### config.mk
export PLATFORM = ihp-sg13g2
export DESIGN_NAME = uart_rx_err_counter
export DESIGN_NICKNAME = d
export VERILOG_FILES = /design/src/rtl/uart_rx_err_counter.sv
export SDC_FILE = /design/constraint.sdc
export NUM_CORES = 1
export LEC_CHECK = 0
export BUFFER_PORTS_ARGS = -buffer_cell sg13g2_buf_2
export CAP_MARGIN = 20
export CORE_AREA = 18 18 81 84
export DETAILED_ROUTE_END_ITERATION = 7
export DIE_AREA = 0 0 99 102
export PLACE_DENSITY = 0.38
export SYNTH_ARGS = -nofsm -noshare
export SYNTH_HDL_FRONTEND = slang
export SYNTH_SLANG_ARGS = --single-unit
### constraint.sdc
create_clock -name clk -period 1.2 [get_ports clk]
set_clock_uncertainty 0.2 [all_clocks]
set_input_delay 0.06 -clock clk [delete_from_list [all_inputs] [get_ports clk]]
set_output_delay 0.06 -clock clk [all_outputs]
set_load 0.05 [all_outputs]
### src/rtl/uart_rx_err_counter.sv
// Saturating error counter; an increment in the same cycle as a
// clear leaves the count at 1.
module uart_rx_err_counter #(
    parameter int CNT_WIDTH = 8
) (
    input  logic                 clk,
    input  logic                 rst_n,
    input  logic                 inc,
    input  logic                 clr,
    output logic [CNT_WIDTH-1:0] cnt
);

    always_ff @(posedge clk or negedge rst_n) begin
        if (!rst_n) begin
            cnt <= '0;
        end else if (inc) begin
            if (clr)
                cnt <= CNT_WIDTH'(1);
            else if (cnt != '1)
                cnt <= cnt + CNT_WIDTH'(1);
        end else if (clr) begin
            cnt <= '0;
        end
    end

endmodule

Yosys cells after proc, flatten, opt, wreduce, memory -nomap -nowiden
Cells that the tools add are included.

Add/sub/neg operators: 1. Equal/unequal tests: 1. Muxes and demuxes: 4. Reduce and logical (&&, ||, !) cells: 3.

Operators by type and width (number): $mux W8 (4); $add A8 B1 Y8 const B (1); $ne A8 B8 Y1 const B (1); $reduce_bool A2 Y1 (2); $reduce_and A2 Y1 (1).

Register bits: 8. Output and inout bits: 8. Logic and storage cells: 10.

Longest topological paths before layout
Gate-level depths: netlist of the first run.

Depth after elaboration: 4. Gate-level depth with buffers: 4.

Worst setup path after synthesis of the first run
No wires, ideal clock.

Path kind: register -> register. From: register cnt[3]. To: register cnt[6]. Library setup time: 0.122 ns. Data arrival time: 0.873 ns. Setup slack: 0.005 ns. Stages on the path, launching flop included: 4. Path buffers: 0. Period minus slack after synthesis: 1.195 ns. Cell sequence: dfrbpq_1 -> and4_2 -> nor2b_2 -> mux2_1.

Word-level cells in the longest chain between the ends: 4. Elaborated cells on any way between the ends: 7.

Ends and longest elaborated chain: start: declaration (RTL line 10) `output logic [CNT_WIDTH-1:0] cnt`; start signal: assignment (RTL line 20) `cnt <= cnt + CNT_WIDTH'(1);`; $add A8 B1 Y8 (RTL line 20); $mux W8 (RTL line 19) `else if (cnt != '1)`; $mux W8 (RTL line 17) `if (clr)`; $mux W8 (RTL line 16) `end else if (inc) begin`.

Several ways; a longest one is shown, not always the timed one. The select of a mux whose other input is x is not followed. A chain may end at the register's enable or synchronous reset.

Final worst setup path of the first run
From: input inc. To: register cnt[4].

Word-level cells in the longest chain between the ends: 2. Elaborated cells on any way between the ends: 3.

Ends and longest elaborated chain: start: declaration (RTL line 8) `input logic inc,`; $reduce_bool A2 Y1 (no source line); $reduce_and A2 Y1 (no source line).

Several ways; a longest one is shown, not always the timed one.

==> results of run 1 <==
report_power, final:
part           switching, mW  internal, mW
clock network         0.0558        0.0494
registers            0.00549         0.367
logic                 0.0279        0.0168
stage by stage:
step,util [%],instances,power [mW],setup WS [ps]
3_3_place_gp,21.5,57,0.417,150
5_1_grt,23.4,63,0.541,16.7
6_report,23.4,63,0.523,67.0
3_5_place_dp,21.5,57,0.417,143
4_1_cts,23.4,63,0.528,67.4
2_1_floorplan,-,45,0.399,4.99
worst paths after layout:
path / startpoint / end / slack [ps] / depth (start not counted)
min in group asynchronous: rst_n / cnt[6] / 340 / 2
worst min-delay path: cnt[5] / cnt[5] / 130 / 2
worst max register to register: cnt[4] / cnt[6] / 130 / 3
worst max-delay path: inc / cnt[4] / 70 / 5
worst min register to register: cnt[5] / cnt[5] / 130 / 2
max in group asynchronous: rst_n / cnt[2] / 440 / 2
logic make-up after synthesis:
| family | after synthesis |
|---|---|
| buffers and inverters | 4 |
| DFF | 8 |
| muxes | 1 |
| and+or+nand+nor | 23 |
| AOI/OAI and AO/OA | 9 |
critical path: stages:
cell and delay [ps]:
dlygate4sd3_1 350, buf_2 90, and4_1 250, and4_1 190, nor3_1 40
layout by cell type (no fill, tap or decap), types with 2 or more instances in the layout:
cell	n
dfrbpq_1	8
buf_1	2
and4_1	3
a21oi_1	7
nand4_1	2
buf_2	14
inv_1	3
nor2b_1	2
o21ai_1	2
nand3_1	3
dlygate4sd3_1	3
nor3_1	3
and2_1	4
repair_timing:
action | CTS | global route
hold endpoints to repair | 14 | 0
hold buffers | 3 | 0
resized for setup | 0 | 0
layer usage:
layer   track usage (%)  routed length, microns  share of wire, %
Metal2             4.84                     744                48
Metal3             4.76                     810                52
Metal4                0                       1             0.064
Metal5                0                       0                 0
cell type report:
type	count	area, sq um	area share (%)
flip-flops and latches	8	392	41.8
clock buffers	3	27.2	2.90
multi-input cells	33	339	36.2
repair buffers	16	163	17.4
inverters	3	16.3	1.74
Yosys cell counts (all sizes together):
cell    number  area [sq um]
dfrbpq       8           392
a21oi        7          63.5
and2         4          36.3
and4         4          59.9
inv          3          16.3
nand3        3          27.2
nor2b        3          30.8
nor3         3          27.2
nand4        2          21.8
o21ai        2          18.1
and3         1          12.7
buf          1          23.6
mux2         1          18.1
nand2        1          7.26
nand2b       1          9.07
nor2         1          7.26
==> impl_results.md, run 1 <==
* Outcome: finished clean
* Drt initial violations at 14
* RSZ-0062 raised after global routing: no
* Tap cell count at 0
* Compound-gate portion of the synthesized area at between 10% and 20%
* Synthesized instance count at between 40 and 50
* Pin slew with the least headroom to its limit at between 150 and 200 ps
* Post-synthesis mux area share at approximately 2.4%
* Pins over their fanout limit at 0
* Max clock buf depth at 2
* Slew headroom at just over 90%
* Finished Cell Area at 938 sq um
* Syn Area/Cell at ~17 sq um
* Ports at 12
* Largest registers: cnt: 8 flops
* Num rows at 17
* Overall global routing resource usage at 2.41%
* Minimum clock period at between 1000 and 1500 ps
* Final Wtd Congestion at about 0.50
* Initial Utilization at around a fifth
* Biggest register: cnt
* Worst-Skew Late Latency at about 150 ps
* Routed wire per std cell at roughly 25 microns
* Hold Crit Class: register to register
* Synthesis-stage register bit count at 8
* Die Ht at roughly 100 microns
* Seq/Total Area, Yosys at between 50% and 60%
* Syn_nets at between 40 and 50
* Final period util at between 90% and 100%
* Critical Path RT at ~1000 ps
* GR Overflow Total at 0
* Critical path startpoint category: input port
* Synth warn at 1
* Vias/cell at between 5 and 6
* First-pass GRT wire length at 2530 microns
* Max-cap violation count at 0
* Post-DP HPWL at around 1200 microns
* Crit Path Max Fanout at 7
* Number of flip-flops in the largest register at 8
* Fin. Hold Viols at 0
* Fraction of layout instances using a drive strength above 1 at roughly a quarter
* Simple-Gate Fraction of Synth Area at 31.1%
* CTS clk-pin slew, worst paths at around 50 ps
* Routed Wire Length at around 1600 microns
* Nets at 69
* CP Class: input port to register
* XOR/XNOR share of the synthesized area at 0%
* DRC Markers at 0
* Vias at around 370
* Synth cell types at 18
* Post-DP Area at roughly 860 sq um
* Die ar. at slightly above 10,000 sq um
* Vias in the first global route at ~420
* Chip Width at 99 microns
* Ant. Diodes at 0
* Clk root buf: buf_2
* Post-CTS Setup Repair Bufs at 0
* Largest net degree at the start of global routing at 9
* CTS buffer count at 3
* Fill count at about 300
* Crit end category: register
* Critical Path AT at around 970 ps
* Initial antenna violation count at 0
* Clk sinks at 8
* DRT Pass-1 Iters at 4
* Final hold slack at between 100 and 150 ps
* Combinational family with the most area after synthesis: simple AND/OR/NAND/NOR gates
* I/O Buffers at 11
* Setup violators final at 0
* TritonCTS clock tree: done
* H-tree depth at 1
* Max Slew Vio Count at 0
* ANT nets after route at 0
* Layout area overhead at 21.6%
* Post-route setup TNS at 0 ps
* Cell Area, Synth at about 770 sq um
* Max VDD drop at between 2 and 2.5 mV
* Max Fclk at roughly 900 MHz
* Core ar. at between 4000 and 5000 sq um
* Leak Pwr at 193 nW
* Power density cells at between 500 and 600 nW/um^2
No activity file was read; power rests on OpenSTA's default activity.
==> run 2, diff against run 1 <==
CELL_PAD_IN_SITES_DETAIL_PLACEMENT = 1   (was not set)
CELL_PAD_IN_SITES_GLOBAL_PLACEMENT = 1   (was not set)
CORE_AREA = 30 30 93 96   (was 18 18 81 84)
CTS_CLUSTER_DIAMETER = 80   (was not set)
DIE_AREA = 0 0 123 126   (was 0 0 99 102)
PLACE_DENSITY = 0.45   (was 0.38)
==> impl_results.md, run 2 (synthesis gave the netlist of run 1 again) <==
* Die Ht at 126 microns
* Nets at just under 70
* Slew headroom at 93.1%
* Drt initial violations at 15
* Chip Width at about 120 microns
* RSZ-0062 raised after global routing: no
* Finished Cell Area at roughly 940 sq um
* Biggest register: cnt
* Slowest-stage cell, CP: dlygate4sd3_1
* Post-DP HPWL at between 1000 and 1500 microns
* Dpl ws at ~150 ps
* Max clock buf depth at 2
* Minimum clock period at ~1100 ps
* Most frequent CP cell: and4_1
* CTS clk-pin slew, worst paths at 50 ps
* Crit Path Max Fanout at 7
* I/O Buffers at 11
* Pins over their fanout limit at 0
* Vias/cell at about 6.2
* Routed wire per std cell at between 20 and 30 microns
* Clk root buf: buf_2
* Critical Path AT at between 900 and 1000 ps
* Outcome: finished clean
* Critical Path Max Stage Delay at between 300 and 400 ps
* Number of flip-flops in the largest register at 8
* First-pass GRT wire length at approximately 2900 microns
* Largest registers: cnt: 8 flops
* Ports at 12
* Setup violators final at 0
* Hold Crit Class: register to register
* Post-CTS sizing at 0
* Max Fclk at a little under 900 MHz
* CP Class: input port to register
* Final Wtd Congestion at 0.481
* Leak Pwr at roughly 190 nW
* Critical Path, Cell by Cell: dlygate4sd3_1, buf_2, and4_1, and4_1, nor3_1
* Initial antenna violation count at 0
* Fraction of layout instances using a drive strength above 1 at between 20% and 30%
* Vias at ~400
* Final Util at a little under a quarter
* DRT Pass-1 Iters at 2
* Most frequent cells in the layout: buf_2 (14), dfrbpq_1 (8), a21oi_1 (7)
* Post-route setup TNS at 0 ps
* Die ar. at 15,500 sq um
* Placed cells at 57
* Post-route insts no fill at 63
* Pin slew with the least headroom to its limit at about 170 ps
* Final period util at between 90% and 100%
* ANT nets after route at 0
* Largest net degree at the start of global routing at 9
* Vias in the first global route at 438
* Critical Path RT at ~1000 ps
* Critical path startpoint category: input port
* Final setup margin at roughly 65 ps
* GR Overflow Total at 0
* Initial Utilization at 19.2%
* DRC Markers at 0
* CTS buffer count at 3
* Post-DP Area at about 860 sq um
* Ant. Diodes at 0
* Clk sinks at 8
* Max Slew Vio Count at 0
* TritonCTS clock tree: done
* Overall global routing resource usage at under 10%
* Power density cells at 567 nW/um^2
* Worst-Skew Late Latency at about 160 ps
* H-tree depth at 1
* Crit end category: register
* Tap cell count at 0
* Num rows at 17
* Routed Wire Length at approximately 1800 microns
* Max-cap violation count at 0
* Core ar. at roughly 4000 sq um
* Fin. Hold Viols at 0
* Commonest non-fill, non-tap cell in the layout: buf_2
* Max VDD drop at 1.94 mV
* Layout area overhead at 21.6%
## run 2: cell counts in the layout (fill, tap and decap cells not counted)
No cell type changed its count.
## run 2: path summary, 6_finish.rpt
kind,from,end,slack (ps),depth (start not counted)
worst max-delay path,inc,cnt[4],70,5
worst min-delay path,cnt[5],cnt[5],130,2
worst max register to register,cnt[4],cnt[6],140,3
worst min register to register,cnt[5],cnt[5],130,2
max in group asynchronous,rst_n,cnt[5],450,2
min in group asynchronous,rst_n,cnt[1],330,2
## run 2: cell type report
class / count / area (sq um)
clock buffer: 3 / 27.2
sequential: 8 / 392
inverter: 3 / 16.3
multi-input combinational: 33 / 339
timing repair buffer: 16 / 163
fill: 309 / 3070
## run 2: per-stage QoR
stage               hold slack [ps]  total power [mW]
floorplan                     -87.3             0.399
global placement               45.5             0.418
detailed placement             49.6             0.418
CTS                             142             0.536
global route                    173             0.551
finish                          133             0.531
## run 2: worst max-delay path, delay by kind of cell
| family | cells | cell delay, ps |
|---|---|---|
| simple gates | 3 | 480 |
| buf+inv | 2 | 440 |
## run 2: per-layer routing
layer / wire length, microns / GRT usage, % / part of all wire [%]
Metal2: 917 / 4.09 / 50
Metal3: 912 / 3.15 / 50
Metal4: 0 / 0 / 0
Metal5: 0 / 0 / 0
## run 2: report_power, final
| part | switching, mW | internal [mW] |
|---|---|---|
| clock network | 0.0646 | 0.0497 |
| logic | 0.0285 | 0.0168 |
| registers | 0.00534 | 0.366 |
## run 2: repair_timing
item | in CTS | in global routing
setup buffers | 0 | 0
hold endpoints to repair | 14 | 0
hold buffers | 3 | 0
==> run 3, diff against run 2 <==
CELL_PAD_IN_SITES_DETAIL_PLACEMENT = not set   (was 1)
CELL_PAD_IN_SITES_GLOBAL_PLACEMENT = not set   (was 1)
PLACE_DENSITY = 0.38   (was 0.45)
==> impl_results.md, run 3 (synthesis gave the netlist of run 1 again) <==
* Biggest register: cnt
* Crit end category: register
* Routed Wire Length at 1740 microns
* Max VDD drop at between 1.5 and 2 mV
* Hold Crit Class: register to register
* Initial Utilization at between 10% and 20%
* FF-to-FF setup slack at roughly 160 ps
* Core ar. at approximately 4000 sq um
* Setup violators final at 0
* Post-DP HPWL at ~1400 microns
* First-pass GRT wire length at 2790 microns
* Pin slew with the least headroom to its limit at 167 ps
* Ports at 12
* Drt initial violations at 18
* Critical path startpoint category: input port
* Die Ht at roughly 130 microns
* Max clock buf depth at 2
* Vias in the first global route at between 400 and 500
* Dpl ws at between 150 and 200 ps
* Number of flip-flops in the largest register at 8
* ANT nets after route at 0
* Fraction of layout instances using a drive strength above 1 at between 20% and 30%
* Largest net degree at the start of global routing at 9
* CTS buffer count at 3
* Metal4 WL at 0 microns
* Max Fclk at roughly 900 MHz
* Post-CTS Setup Repair Bufs at 0
* CP Class: input port to register
* Metal3 wire length at just over 900 microns
* Post-route setup TNS at 0 ps
* Final period util at 93.1%
* Tap cell count at 0
* TritonCTS clock tree: done
* Commonest non-fill, non-tap cell in the layout: buf_2
* Chip Width at roughly 120 microns
* Switching Share at 17.9%
* Worst-Skew Late Latency at approximately 160 ps
* DRT Pass-1 Iters at 2
* Final setup margin at just over 80 ps
* Sequential Power Share at 70.5%
* Crit Path Max Fanout at 7
* Final Wtd Congestion at between 0.4 and 0.5
* Max-cap violation count at 0
* Vias/cell at slightly below 6
* DRT Metal2 WL at 831 microns
* Ant. Diodes at 0
* Gate power share at 8.5%
* Clk sinks at 8
* Max Slew Vio Count at 0
* Num rows at 17
* Overall global routing resource usage at 1.70%
* H-tree depth at 1
* RSZ-0062 raised after global routing: no
* Leak Pwr at between 150 and 200 nW
* DRC Markers at 0
* Fin. Hold Viols at 0
* Routed wire per std cell at between 20 and 30 microns
* Critical Path AT at approximately 960 ps
* Largest registers: cnt: 8 flops
* Pins over their fanout limit at 0
* GR Overflow Total at 0
* Minimum clock period at approximately 1100 ps
* Clk root buf: buf_2
* Critical Path RT at 1040 ps
* I/O Buffers at 11
* Die ar. at roughly 15,000 sq um
* Layout area overhead at 21.9%
* CTS clk-pin slew, worst paths at roughly 50 ps
* Power density cells at ~560 nW/um^2
* Sw power at roughly 94 uW
* Vias at 370
* Nets at 69
* Clock share of power at between 20% and 30%
* Outcome: finished clean
* Slew headroom at ~93%
* Most frequent cells in the layout: buf_2 (14), dfrbpq_1 (8), a21oi_1 (7)
* Initial antenna violation count at 0
* P_int at between 400 and 500 uW
==> run 3: cell count changes in the layout (fill, tap and decap cells not counted) <==
cell	change
and4_1	-1
and4_2	+1
==> run 3: layer usage <==
metal,share of wire (%),track usage (%),vias up
Metal5,0,0,-
Metal4,0,0,0
Metal3,52,3.49,0
Metal2,48,3.26,165
Metal1,-,-,205
==> run 3: repair_timing <==
item / 4_1_cts / 5_1_grt
resized for setup: 0 / 1
endpoints found under the setup margin: 0 / 1
hold buffers: 3 / 0
hold endpoints to repair: 14 / 0
==> run 3: cell type report <==
cell class	instances	area (sq um)
inverter	3	16.3
clock buffer	3	27.2
timing repair buffer	16	163
multi-input combinational	33	341
sequential	8	392
fill	288	3070
==> run 3: worst paths after layout <==
kind	startpoint	endpoint	depth (start not counted)
worst max register to register	cnt[4]	cnt[6]	3
worst min register to register	cnt[5]	cnt[5]	2
min in group asynchronous	rst_n	cnt[1]	2
worst max-delay path	inc	cnt[4]	5
worst min-delay path	cnt[5]	cnt[5]	2
max in group asynchronous	rst_n	cnt[5]	2
==> run 3: power groups by stage <==
stage	registers [mW]	clock network, mW	logic, mW
2_1_floorplan	0.389	0	0.00941
3_3_place_gp	0.377	0	0.0402
3_5_place_dp	0.378	0	0.0399
4_1_cts	0.372	0.112	0.0459
5_1_grt	0.373	0.124	0.0489
6_report	0.372	0.111	0.0447
==> run 3: metrics by stage <==
step | cells | hold WS, ps | utilization (%) | power, mW | instance area [sq um]
2_1_floorplan | 45 | -87.3 | - | 0.399 | 771
3_3_place_gp | 57 | 45.6 | 21.5 | 0.418 | 862
3_5_place_dp | 57 | 44.0 | 21.5 | 0.418 | 862
4_1_cts | 63 | 134 | 23.4 | 0.531 | 938
5_1_grt | 63 | 179 | 23.4 | 0.546 | 940
6_report | 63 | 128 | 23.4 | 0.528 | 940
==> run 3: worst max-delay path, stage by stage <==
cell           delay [ps]
dlygate4sd3_1         350
buf_2                  90
and4_2                240
and4_1                180
nor3_1                 40
